`config.mk`:
```
export PLATFORM = ihp-sg13g2
export DESIGN_NAME = phase_accu_pipe
export DESIGN_NICKNAME = d
export VERILOG_FILES = /design/src/rtl/phase_accu_pipe.sv
export SDC_FILE = /design/constraint.sdc
export NUM_CORES = 2
export LEC_CHECK = 0
export BUFFER_PORTS_ARGS = -buffer_cell sg13g2_buf_4
export CORE_MARGIN = 22
export CORE_UTILIZATION = 60
export DETAILED_ROUTE_END_ITERATION = 10
export PLACE_DENSITY = 0.76
export SLEW_MARGIN = 15
export SYNTH_ARGS = -nofsm -noshare
export SYNTH_HDL_FRONTEND = slang
export SYNTH_SLANG_ARGS = --single-unit
```
`constraint.sdc`:
```
create_clock -name clk -period 11.3 [get_ports clk]
set_clock_uncertainty 0.2 [all_clocks]
set_input_delay 0 -clock clk [delete_from_list [all_inputs] [get_ports clk]]
set_output_delay 0 -clock clk [all_outputs]
set_load 0.05 [all_outputs]
```
`src/rtl/phase_accu_pipe.sv`:
```
// Purpose : DDS phase calculator, phase = acc + ((time-offset)*freq >> FRAC_SHIFT) + (phase_ofs << (OUT_W-PHASE_W)) mod 2^OUT_W.
// Latency : fixed 5 cycles from in_valid to out_valid, one sample per cycle.
// Backpressure: none; bubbles travel down the pipe as out_valid=0.
//
// Ports:
//   clk, resetn              clock, asynchronous active-low reset
//   in_valid                 sample strobe qualifying every in_* field
//   in_time, in_offset       timestamp and time offset (TIME_W)
//   in_freq                  frequency tuning word (FREQ_W)
//   in_phase                 static phase offset, aligned to the output MSB (PHASE_W)
//   in_acc, in_acc_sel       external accumulator, or internal acc_reg when in_acc_sel=1
//   in_latch                 store this sample's result into acc_reg when it exits
//   acc_clr                  synchronous clear of acc_reg, wins over a latch commit
//   out_valid, out_phase     result strobe and phase (phase holds while out_valid=0)
//   acc_reg_o                current internal accumulated phase
module phase_accu_pipe #(
   parameter int TIME_W     = 48,
   parameter int FREQ_W     = 48,
   parameter int PHASE_W    = 14,
   parameter int OUT_W      = 48,
   parameter int FRAC_SHIFT = 4
) (
   input  logic                clk,
   input  logic                resetn,
   input  logic                in_valid,
   input  logic [TIME_W-1:0]   in_time,
   input  logic [TIME_W-1:0]   in_offset,
   input  logic [FREQ_W-1:0]   in_freq,
   input  logic [PHASE_W-1:0]  in_phase,
   input  logic [OUT_W-1:0]    in_acc,
   input  logic                in_acc_sel,
   input  logic                in_latch,
   input  logic                acc_clr,
   output logic                out_valid,
   output logic [OUT_W-1:0]    out_phase,
   output logic [OUT_W-1:0]    acc_reg_o
);

   // The difference is cut into 16-bit chunks; each chunk times the full
   // frequency word is one partial product.
   localparam int NCH = (TIME_W + 15) / 16;
   localparam int DPW = NCH * 16;
   localparam int PPW = 16 + FREQ_W;
   // Only product bits up to FRAC_SHIFT+OUT_W-1 can reach the output.
   localparam int PSW = FRAC_SHIFT + OUT_W;

   logic [OUT_W-1:0]   acc_reg;
   logic               s1_vld, s2_vld, s3_vld, s4_vld;
   logic               out_latch;

   logic [TIME_W-1:0]  s1_diff;
   logic [FREQ_W-1:0]  s1_freq;
   logic [OUT_W-1:0]   s1_base, s2_base, s3_base;
   logic               s1_lat, s2_lat, s3_lat, s4_lat;
   logic [PPW-1:0]     s2_pp [NCH];
   logic [OUT_W-1:0]   s3_term;
   logic [OUT_W-1:0]   s4_sum;

   logic [OUT_W-1:0]   accv;
   logic [OUT_W-1:0]   pofs;
   logic [DPW-1:0]     diff_pad;
   logic [PSW-1:0]     prod_sum;
   logic [OUT_W-1:0]   term;

   // Accumulator operand is resolved at entry and carried with the sample,
   // so later acc_reg updates never reach samples already in flight.
   assign accv     = in_acc_sel ? acc_reg : in_acc;
   assign pofs     = OUT_W'(in_phase) << (OUT_W - PHASE_W);
   assign diff_pad = DPW'(s1_diff);

   // Recombine partial products; bits at or above PSW fall off, which is
   // exactly the modulo behaviour wanted at the output.
   always_comb begin
      prod_sum = '0;
      for (int i = 0; i < NCH; i++) begin
         prod_sum = prod_sum + (PSW'(s2_pp[i]) << (16 * i));
      end
      term = OUT_W'(prod_sum >> FRAC_SHIFT);
   end

   // Valid chain, output and accumulator state: the only reset flops.
   always_ff @(posedge clk or negedge resetn) begin
      if (!resetn) begin
         s1_vld    <= 1'b0;
         s2_vld    <= 1'b0;
         s3_vld    <= 1'b0;
         s4_vld    <= 1'b0;
         out_valid <= 1'b0;
         out_latch <= 1'b0;
         out_phase <= '0;
         acc_reg   <= '0;
      end else begin
         s1_vld    <= in_valid;
         s2_vld    <= s1_vld;
         s3_vld    <= s2_vld;
         s4_vld    <= s3_vld;
         out_valid <= s4_vld;
         out_latch <= s4_vld & s4_lat;
         if (s4_vld) begin
            out_phase <= s4_sum;
         end
         // Commit happens in the exit cycle, so the new value is seen from
         // the following cycle; a clear in the same cycle takes priority.
         if (acc_clr) begin
            acc_reg <= '0;
         end else if (out_valid && out_latch) begin
            acc_reg <= out_phase;
         end
      end
   end

   // Data path: no reset, each stage loads only under its valid.
   always_ff @(posedge clk) begin
      if (in_valid) begin
         s1_diff <= in_time - in_offset;
         s1_freq <= in_freq;
         s1_base <= accv + pofs;
         s1_lat  <= in_latch;
      end
      if (s1_vld) begin
         for (int i = 0; i < NCH; i++) begin
            s2_pp[i] <= PPW'(diff_pad[16*i +: 16]) * PPW'(s1_freq);
         end
         s2_base <= s1_base;
         s2_lat  <= s1_lat;
      end
      if (s2_vld) begin
         s3_term <= term;
         s3_base <= s2_base;
         s3_lat  <= s2_lat;
      end
      if (s3_vld) begin
         s4_sum <= s3_base + s3_term;
         s4_lat <= s3_lat;
      end
   end

   assign acc_reg_o = acc_reg;

endmodule
```
`ihp-sg13g2_excerpts/config.mk`:
```
# From ihp-sg13g2/config.mk (excerpt)
# The design's config.mk overrides what is set with ?=.
export DONT_USE_CELLS += \
sg13g2_lgcp_1 \
sg13g2_sighold \
sg13g2_slgcp_1 \
sg13g2_dfrbp_2
export MIN_ROUTING_LAYER    ?= Metal2
export MAX_ROUTING_LAYER    ?= Metal5
```
`ihp-sg13g2_excerpts/tech.lef`:
```
# From ihp-sg13g2/lef/sg13g2_tech.lef (excerpt)
LAYER Metal1
  TYPE ROUTING ;
  DIRECTION HORIZONTAL ;
  PITCH 0.42 ;
  WIDTH 0.16 ;
END Metal1
LAYER Metal2
  TYPE ROUTING ;
  DIRECTION VERTICAL ;
  PITCH 0.48 ;
  WIDTH 0.20 ;
END Metal2
LAYER Metal3
  TYPE ROUTING ;
  DIRECTION HORIZONTAL ;
  PITCH 0.42 ;
  WIDTH 0.20 ;
END Metal3
LAYER Metal4
  TYPE ROUTING ;
  DIRECTION VERTICAL ;
  PITCH 0.48 ;
  WIDTH 0.20 ;
END Metal4
LAYER Metal5
  TYPE ROUTING ;
  DIRECTION HORIZONTAL ;
  PITCH 0.42 ;
  WIDTH 0.20 ;
END Metal5
# From ihp-sg13g2/lef/sg13g2_stdcell.lef (excerpt)
SITE CoreSite
  CLASS CORE ;
  SIZE 0.48 BY 3.78 ;
END CoreSite
```
`ihp-sg13g2_excerpts/setRC.tcl`:
```
# From ihp-sg13g2/setRC.tcl (excerpt)
# Resistance in kohm and capacitance in pF, per um of wire. Final timing uses extracted values instead.
set_layer_rc -layer Metal2 -resistance 2.53519E-03 -capacitance 1.69121E-04
set_layer_rc -layer Metal3 -resistance 1.54329E-03 -capacitance 1.82832E-04
set_layer_rc -layer Metal4 -resistance 6.31424E-04 -capacitance 1.66454E-04
set_layer_rc -layer Metal5 -resistance 6.84051E-04 -capacitance 8.57431E-05
set_wire_rc -signal -resistance 2.07259E-03 -capacitance 1.73072E-04
set_wire_rc -clock -resistance 2.48603E-03 -capacitance 1.44812E-04
```
`ihp-sg13g2_excerpts/cells.lib`:
```
/* An excerpt, not the whole library; the values are those that the flow read. It holds, for a
   selection of cell families, the type with the most instances after synthesis. Some cells of the
   worst setup path after synthesis are included. Delay tables are given for some arcs of that path,
   cut to the rows and columns near its slews and loads. Of an arc's conditions, only those that set
   its delay on the path are kept. The other tables are samples, cut to their first index points.
   Everything else is left out. */
/* ihp-sg13g2/lib/sg13g2_stdcell_typ_1p20V_25C.lib */
library (sg13g2_stdcell_typ_1p20V_25C) {
  delay_model : table_lookup;
  capacitive_load_unit (1,pf);
  leakage_power_unit : "1pW";
  time_unit : "1ns";
  voltage_unit : "1V";
  input_threshold_pct_fall : 50;
  input_threshold_pct_rise : 50;
  nom_temperature : 25;
  nom_voltage : 1.2;
  output_threshold_pct_fall : 50;
  output_threshold_pct_rise : 50;
  slew_lower_threshold_pct_fall : 20;
  slew_lower_threshold_pct_rise : 20;
  slew_upper_threshold_pct_fall : 80;
  slew_upper_threshold_pct_rise : 80;
  operating_conditions (sg13g2_stdcell_typ_1p20V_25C) {
    process : 1;
    temperature : 25;
    voltage : 1.2;
  }
  power_lut_template (POWER_7x7ds1) {
    variable_1 : input_transition_time;
    variable_2 : total_output_net_capacitance;
  }
  lu_table_template (TIMING_DELAY_7x7ds1) {
    variable_1 : input_net_transition;
    variable_2 : total_output_net_capacitance;
  }
  cell (sg13g2_a21oi_2) {
    area : 14.5152;
    pin (Y) {
      direction : "output";
      function : "!((A1*A2)+B1)";
      timing () {
        related_pin : "A1";
        timing_sense : negative_unate;
        timing_type : combinational;
        cell_fall (TIMING_DELAY_7x7ds1) {
          index_1 ("0.0966, 0.174");
          index_2 ("0.001, 0.0468");
          values ( \
            "0.0637239, 0.17566", \
            "0.0806653, 0.212489" \
          );
        }
      }
    }
    pin (A1) {
      direction : "input";
      capacitance : 0.00581304;
    }
    pin (A2) {
      direction : "input";
      capacitance : 0.00608028;
    }
    pin (B1) {
      direction : "input";
      capacitance : 0.00564011;
    }
  }
  cell (sg13g2_buf_1) {
    area : 7.2576;
    cell_leakage_power : 110.317;
    pin (X) {
      direction : "output";
      function : "A";
    }
    pin (A) {
      direction : "input";
      capacitance : 0.00226339;
    }
  }
  cell (sg13g2_buf_8) {
    area : 23.5872;
    pin (X) {
      direction : "output";
      function : "A";
      timing () {
        related_pin : "A";
        timing_sense : positive_unate;
        timing_type : combinational;
        cell_fall (TIMING_DELAY_7x7ds1) {
          index_1 ("0.0186, 0.0966");
          index_2 ("0.001, 0.1872");
          values ( \
            "0.0630408, 0.128584", \
            "0.100198, 0.166951" \
          );
        }
      }
    }
    pin (A) {
      direction : "input";
      capacitance : 0.00856578;
    }
  }
  cell (sg13g2_nand2_1) {
    area : 7.2576;
    cell_leakage_power : 81.2456;
    pin (Y) {
      direction : "output";
      function : "!(A*B)";
      timing () {
        related_pin : "B";
        timing_sense : negative_unate;
        timing_type : combinational;
        cell_rise (TIMING_DELAY_7x7ds1) {
          index_1 ("0.0186, 0.0966");
          index_2 ("0.001, 0.0234");
          values ( \
            "0.0264791, 0.090237", \
            "0.0522366, 0.133473" \
          );
        }
      }
    }
    pin (A) {
      direction : "input";
      capacitance : 0.00288593;
    }
    pin (B) {
      direction : "input";
      capacitance : 0.00297812;
    }
  }
  cell (sg13g2_nor2_1) {
    area : 7.2576;
    cell_leakage_power : 82.9235;
    pin (Y) {
      direction : "output";
      function : "!(A+B)";
    }
    pin (A) {
      direction : "input";
      capacitance : 0.00304068;
    }
    pin (B) {
      direction : "input";
      capacitance : 0.00291906;
    }
  }
  cell (sg13g2_nor3_2) {
    area : 16.3296;
    pin (Y) {
      direction : "output";
      function : "!(A+B+C)";
      timing () {
        related_pin : "C";
        timing_sense : negative_unate;
        timing_type : combinational;
        cell_fall (TIMING_DELAY_7x7ds1) {
          index_1 ("0.0186, 0.0966, 0.174");
          index_2 ("0.001, 0.0468");
          values ( \
            "0.0219158, 0.0750388", \
            "0.0433905, 0.121461", \
            "0.0543906, 0.156197" \
          );
        }
      }
    }
    pin (A) {
      direction : "input";
      capacitance : 0.00575969;
    }
    pin (B) {
      direction : "input";
      capacitance : 0.0057518;
    }
    pin (C) {
      direction : "input";
      capacitance : 0.00557185;
    }
  }
  cell (sg13g2_o21ai_1) {
    area : 9.072;
    cell_leakage_power : 126.64;
    pin (Y) {
      direction : "output";
      function : "!((A1+A2)*B1)";
      timing () {
        related_pin : "A1";
        timing_sense : negative_unate;
        timing_type : combinational;
        cell_rise (TIMING_DELAY_7x7ds1) {
          index_1 ("0.0186, 0.0966");
          index_2 ("0.001, 0.0234");
          values ( \
            "0.0668415, 0.223627", \
            "0.0953483, 0.256032" \
          );
        }
      }
    }
    pin (A1) {
      direction : "input";
      capacitance : 0.00337155;
    }
    pin (A2) {
      direction : "input";
      capacitance : 0.0033406;
    }
    pin (B1) {
      direction : "input";
      capacitance : 0.00320963;
    }
  }
  cell (sg13g2_xnor2_1) {
    area : 14.5152;
    cell_leakage_power : 194.767;
    pin (Y) {
      direction : "output";
      function : "!(A^B)";
      internal_power () {
        related_pin : "B";
        rise_power (POWER_7x7ds1) {
          index_1 ("0.0186, 0.0966");
          index_2 ("0.001, 0.0234, 0.039");
          values ( \
            "0.00795466, 0.0079216, 0.00774113", \
            "0.00761747, 0.00777512, 0.00773681" \
          );
        }
      }
    }
    pin (A) {
      direction : "input";
      capacitance : 0.00562179;
    }
    pin (B) {
      direction : "input";
      capacitance : 0.00508831;
    }
  }
  cell (sg13g2_xor2_1) {
    area : 14.5152;
    pin (X) {
      direction : "output";
      function : "(A^B)";
      timing () {
        related_pin : "B";
        timing_sense : positive_unate;
        timing_type : combinational;
        when : "!A";
        cell_rise (TIMING_DELAY_7x7ds1) {
          index_1 ("0.0186, 0.0966, 0.174, 0.3294");
          index_2 ("0.001, 0.0234");
          values ( \
            "0.0748588, 0.203347", \
            "0.106176, 0.236836", \
            "0.127468, 0.258204", \
            "0.158904, 0.289961" \
          );
        }
      }
    }
    pin (A) {
      direction : "input";
      capacitance : 0.00574527;
    }
    pin (B) {
      direction : "input";
      capacitance : 0.00513561;
    }
  }
}
```
The excerpt's cells in the synthesized netlist --
Instances and area:
- xnor2_1 | count 2024, area of all instances 29378.8 µm²
- nand2_1 | count 2019, area of all instances 14653.1 µm²
- o21ai_1 | count 1106, area of all instances 10033.6 µm²
- buf_1 | count 941, area of all instances 6829.4 µm²
- nor2_1 | count 866, area of all instances 6285.1 µm²
- xor2_1 | count 575, area of all instances 8346.2 µm²
- buf_8 | count 121, area of all instances 2854.1 µm²
- a21oi_2 | count 16, area of all instances 232.2 µm²
- nor3_2 | count 4, area of all instances 65.3 µm²
- other types (30) | count 4618, area of all instances 69216.6 µm²
- total | count 12290, area of all instances 147894.4 µm²

Cell delays on the worst setup path before layout --
Ideal clock, no wire load.
Start of the path: kind register -> register, clock arrival at the launching flip-flop 0.0000 ns
Arcs:
- dfrbpq_1 | arc CLK->Q, edge in and out rise->fall, slew at the input 0.0000 ns, fanout 1, load capacitance 0.0084 pF, cell delay 0.1635 ns
- buf_8 | arc A->X, edge in and out fall->fall, slew at the input 0.0358 ns, fanout 2, load capacitance 0.0222 pF, cell delay 0.0787 ns
- buf_16 | arc A->X, edge in and out fall->fall, slew at the input 0.0245 ns, fanout 10, load capacitance 0.0477 pF, cell delay 0.0742 ns
- nand2_1 | arc B->Y, edge in and out fall->rise, slew at the input 0.0250 ns, fanout 1, load capacitance 0.0052 pF, cell delay 0.0409 ns
- xor2_1 | arc B->X, edge in and out rise->rise, slew at the input 0.0356 ns, fanout 2, load capacitance 0.0103 pF, cell delay 0.1354 ns
- xor2_1 | arc B->X, edge in and out rise->rise, slew at the input 0.1139 ns, fanout 2, load capacitance 0.0082 pF, cell delay 0.1530 ns
- xnor2_1 | arc B->Y, edge in and out rise->rise, slew at the input 0.0993 ns, fanout 1, load capacitance 0.0027 pF, cell delay 0.1062 ns
- buf_2 | arc A->X, edge in and out rise->rise, slew at the input 0.0656 ns, fanout 5, load capacitance 0.0195 pF, cell delay 0.1072 ns
- xnor2_1 | arc B->Y, edge in and out rise->rise, slew at the input 0.0524 ns, fanout 2, load capacitance 0.0102 pF, cell delay 0.1154 ns
- mux2_1 | arc S->X, edge in and out rise->fall, slew at the input 0.1173 ns, fanout 1, load capacitance 0.0026 pF, cell delay 0.1823 ns
- buf_2 | arc A->X, edge in and out fall->fall, slew at the input 0.0342 ns, fanout 7, load capacitance 0.0231 pF, cell delay 0.0981 ns
- or3_1 | arc B->X, edge in and out fall->fall, slew at the input 0.0481 ns, fanout 1, load capacitance 0.0026 pF, cell delay 0.1440 ns
- [20 not listed]
- buf_8 | arc A->X, edge in and out rise->rise, slew at the input 0.1779 ns, fanout 6, load capacitance 0.0220 pF, cell delay 0.1278 ns
- o21ai_1 | arc A2->Y, edge in and out rise->fall, slew at the input 0.0321 ns, fanout 1, load capacitance 0.0060 pF, cell delay 0.0648 ns
- a21oi_2 | arc A2->Y, edge in and out fall->rise, slew at the input 0.0574 ns, fanout 3, load capacitance 0.0149 pF, cell delay 0.1065 ns
- nor3_2 | arc C->Y, edge in and out rise->fall, slew at the input 0.0933 ns, fanout 1, load capacitance 0.0032 pF, cell delay 0.0461 ns
- o21ai_1 | arc A2->Y, edge in and out fall->rise, slew at the input 0.0428 ns, fanout 2, load capacitance 0.0087 pF, cell delay 0.1225 ns
- a21oi_2 | arc A1->Y, edge in and out rise->fall, slew at the input 0.1240 ns, fanout 3, load capacitance 0.0094 pF, cell delay 0.0915 ns
- o21ai_1 | arc A1->Y, edge in and out fall->rise, slew at the input 0.0638 ns, fanout 2, load capacitance 0.0064 pF, cell delay 0.1217 ns
- a21oi_1 | arc A2->Y, edge in and out rise->fall, slew at the input 0.1036 ns, fanout 1, load capacitance 0.0032 pF, cell delay 0.0843 ns
- o21ai_1 | arc A2->Y, edge in and out fall->rise, slew at the input 0.0482 ns, fanout 1, load capacitance 0.0057 pF, cell delay 0.1032 ns
- nand2_2 | arc A->Y, edge in and out rise->fall, slew at the input 0.0958 ns, fanout 1, load capacitance 0.0056 pF, cell delay 0.0606 ns
- xnor2_1 | arc A->Y, edge in and out fall->fall, slew at the input 0.0433 ns, fanout 1, load capacitance 0.0028 pF, cell delay 0.0904 ns
- mux2_1 | arc A1->X, edge in and out fall->fall, slew at the input 0.0399 ns, fanout 1, load capacitance 0.0014 pF, cell delay 0.1071 ns
At the end point: data arrival time 4.5698 ns, required time 10.9782 ns, setup slack 6.4084 ns

==> run summary <==
The number of global-route vias before repair is 74800. The wire length of the first global-routing pass came out at around 500000 um. The number of warning messages in the yosys log came out at 2. The max-fanout violation count is 1. During tapcell insertion the tool placed 0 well taps. Before CTS, the worst setup slack after placement is about 4500 ps. The unique cell type count in the Yosys netlist came out at 39. After detailed routing, the Metal3 layer carries 140000 um of wire. The HPWL after detailed placement is ~260000 um. The highest attainable clock frequency came out at ~150 MHz. The highest fanout seen on the critical path came out at 8. For the pin with the worst max-slew slack, the measured transition is 646 ps. The worst setup path is captured at a flop.

The final hold slack came out at 49.6 ps. The CTS buffer count came out at between 80 and 90. Among all flip-flop cells after synthesis, the most frequent one is sg13g2_dfrbpq_1. The setup-violating endpoint count in the final report is 0. The largest net degree at the start of global routing is 17. The number of filler instances in the final layout is 12700. The checks that failed: max-fanout violations.

In the final design database the tool counted 13000 nets. The first-pass iteration count of the detailed router is 5. The setup path with the least slack is of type reg2reg. Summed over all failing endpoints, the final setup total negative slack is 0 ps. The final period utilization came out at 60.6%. The count of input and output buffers came out at approximately 310.

The DRC violations left came out at 0. The count of endpoints failing hold in the final timing report came out at 0. The flow ran to the end, but the final reports show violations. The routability congestion estimate from global placement is about 0.55. The initial core utilization came out at ~60%. The fraction of layout instances using a drive strength above 1 came out at between 3 and 4%. The total setup buffers inserted after CTS is 0. The clock slew at the register clock pins of the worst setup and hold paths came out at approximately 30 ps.

The number of pins with negative max-slew slack in the final report came out at 0. Dividing the detail-routed wire length by the instance count gives roughly 25 um. The average via count per standard cell came out at slightly above 6. Setup repair after global routing left no endpoint under its margin. The max-cap violation count came out at 0. The number of standard cells after synthesis came out at between 10000 and 15000. In the final layout, flip-flops and latches occupy 0.0267 sq mm.

The synthesis-to-finish area growth is 6.91%. STA puts the critical path data arrival time at approximately 7000 ps. The core box area came out at about 0.25 sq mm. The area of the mapped netlist is 0.148 sq mm. The class of the most critical hold timing path is in2reg.

Summing the sequential cell areas from Yosys gives 18.1% of the chip area. The flip-flop and latch count after synthesis is roughly 550. The most numerous cell type found on the critical path is sg13g2_buf_1.

After global routing the overflow that remains totals 0. The y dimension of the die came out at 540 um. Clock latency on the worst-skew pair, taken at its later pin, is approximately 380 ps. The worst relative slew slack is about three quarters. The mean area per synthesized cell came out at between 10 and 15 sq um. The die covers a little under 0.3 sq mm.

For this run, the slowest stage of the critical path takes 370 ps. The CTS tree is built. The DRC marker count from the first detailed-route iteration is 5255. The count of standard-cell rows came out at between 100 and 150.

The post-route antenna net violation count is 0. The detailed-route wire length is ~330000 um. The worst setup path is launched from a flop. The slowest stage of the critical path is the sg13g2_a221oi_1 cell.

The overall die width is between 500 and 600 um. The initial antenna violation count is 2. In the final routing, the length of wire on Metal2 measures roughly 160000 um.

The global-route usage over all layers came out at between 10 and 15%. The longest clock path from root to sink contains 3 buffers. The total number of vias is 79900. After detailed routing, the Metal4 layer carries 23300 um of wire.

After clock tree synthesis, the repair step resized 0 gates. For this design, the sink count on the clock tree is 546. The footprint of the multi-input gates came out at around 0.11 sq mm. The smallest setup slack after layout is 4450 ps. The number of ports placed on the die boundary came out at 309.

The number of levels in the clock H-tree came out at 4. The minimum clock period after layout is 6850 ps. The root buffer cell chosen for the clock tree is sg13g2_buf_16. The worst path required time is ~11000 ps.
-- synth_stat cells, types with 265 or more instances --
cell type / n / area, sq um
sg13g2_xnor2_1: 2024 / 29400
sg13g2_dfrbpq_1: 546 / 26700
sg13g2_or2_1: 399 / 3620
sg13g2_nor2_1: 866 / 6290
sg13g2_o21ai_1: 1106 / 10000
sg13g2_inv_1: 302 / 1640
sg13g2_nor2b_1: 265 / 2400
sg13g2_xor2_1: 575 / 8350
sg13g2_a21oi_1: 715 / 6490
sg13g2_buf_1: 941 / 6830
sg13g2_mux2_1: 364 / 6600
sg13g2_and2_1: 432 / 3920
sg13g2_nand2_1: 2019 / 14700
-- cells by family after synthesis --
kind of cell	Yosys count	share of synthesized area, %
multiplexers	364	4.47
XOR/XNOR	2599	25.5
AND/OR/NAND/NOR	4776	26.4
buffers and inverters	1639	9.84
other	1	0.00491
flip-flops	546	18.1
AO/OA/AOI/OAI	2365	15.7
-- flip-flops by register name (all words and copies together), names as in the netlist, 48 cells and up --
| name | cells |
|---|---|
| s1_base | 48 |
| s2_base | 48 |
| s3_term | 48 |
| s1_freq | 48 |
| s3_base | 48 |
| s2_pp | 104 |
| acc_reg_o | 48 |
| diff_pad | 48 |
| out_phase | 48 |
| s4_sum | 48 |
-- area by class of cell --
class / instances / share of cell area (%)
diodes: 1 / 0.00344
clock inverters: 3 / 0.0103
repair buffers: 1349 / 9.77
inverters: 303 / 1.04
clock buffers: 98 / 2.80
multi-input cells: 10100 / 67.4
tie cells: 444 / 2.04
flip-flops and latches: 546 / 16.9
-- critical path, delay by kind of cell (launching register included) --
| kind | cells | cell delay (ps) |
|---|---|---|
| AO/OA/AOI/OAI | 14 | 2010 |
| XOR/XNOR | 7 | 1220 |
| buffers and inverters | 10 | 1880 |
| AND/OR/NAND/NOR | 9 | 1120 |
| flip-flops | 1 | 260 |
-- layout by cell type, fill, tap and decap left out, drive strengths merged, types with 218 or more instances in the layout --
master	instances
a21o	224
a21oi	731
a22oi	218
and2	432
buf	1069
dfrbpq	546
dlygate4sd3	378
inv	306
mux2	364
nand2	2041
nand2b	255
nor2	871
nor2b	268
o21ai	1106
or2	399
tiehi	444
xnor2	2024
xor2	575
-- path summary, 6_finish.rpt --
path	from	endpoint	slack (ps)	cells after the start
hold / removal	in_time[2]	diff_pad[2]	50	5
max in group asynchronous	resetn	out_phase[43]	9490	8
setup / recovery	s1_freq[2]	s2_pp[0][147]	4450	40
setup reg to reg	s1_freq[2]	s2_pp[0][147]	4450	40
min in group asynchronous	resetn	acc_reg_o[19]	190	3
hold reg to reg	s4_lat	out_latch	80	1
-- repair_timing --
action,4_1_cts,5_1_grt
endpoints found under the setup margin,0,0
hold buffers,374,4
endpoints found under the hold margin,224,4
-- per-layer routing --
metal | up-vias | share of wire [%] | GRT usage, %
Metal1 | 40500 | - | -
Metal2 | 36000 | 50 | 34.1
Metal3 | 3384 | 43 | 21.7
Metal4 | 35 | 7.1 | 0.772
Metal5 | - | 0.10 | 0
-- through the flow --
step / instance area [sq um] / util, % / instances
2_1_floorplan: 151000 / - / 12700
3_3_place_gp: 148000 / 60.0 / 12400
3_5_place_dp: 148000 / 60.0 / 12400
4_1_cts: 158000 / 64.3 / 12800
5_1_grt: 158000 / 64.3 / 12800
6_report: 158000 / 64.3 / 12800
Power is not shown: default switching activity piles up to over one toggle a cycle in this logic, so the estimate is an artifact.
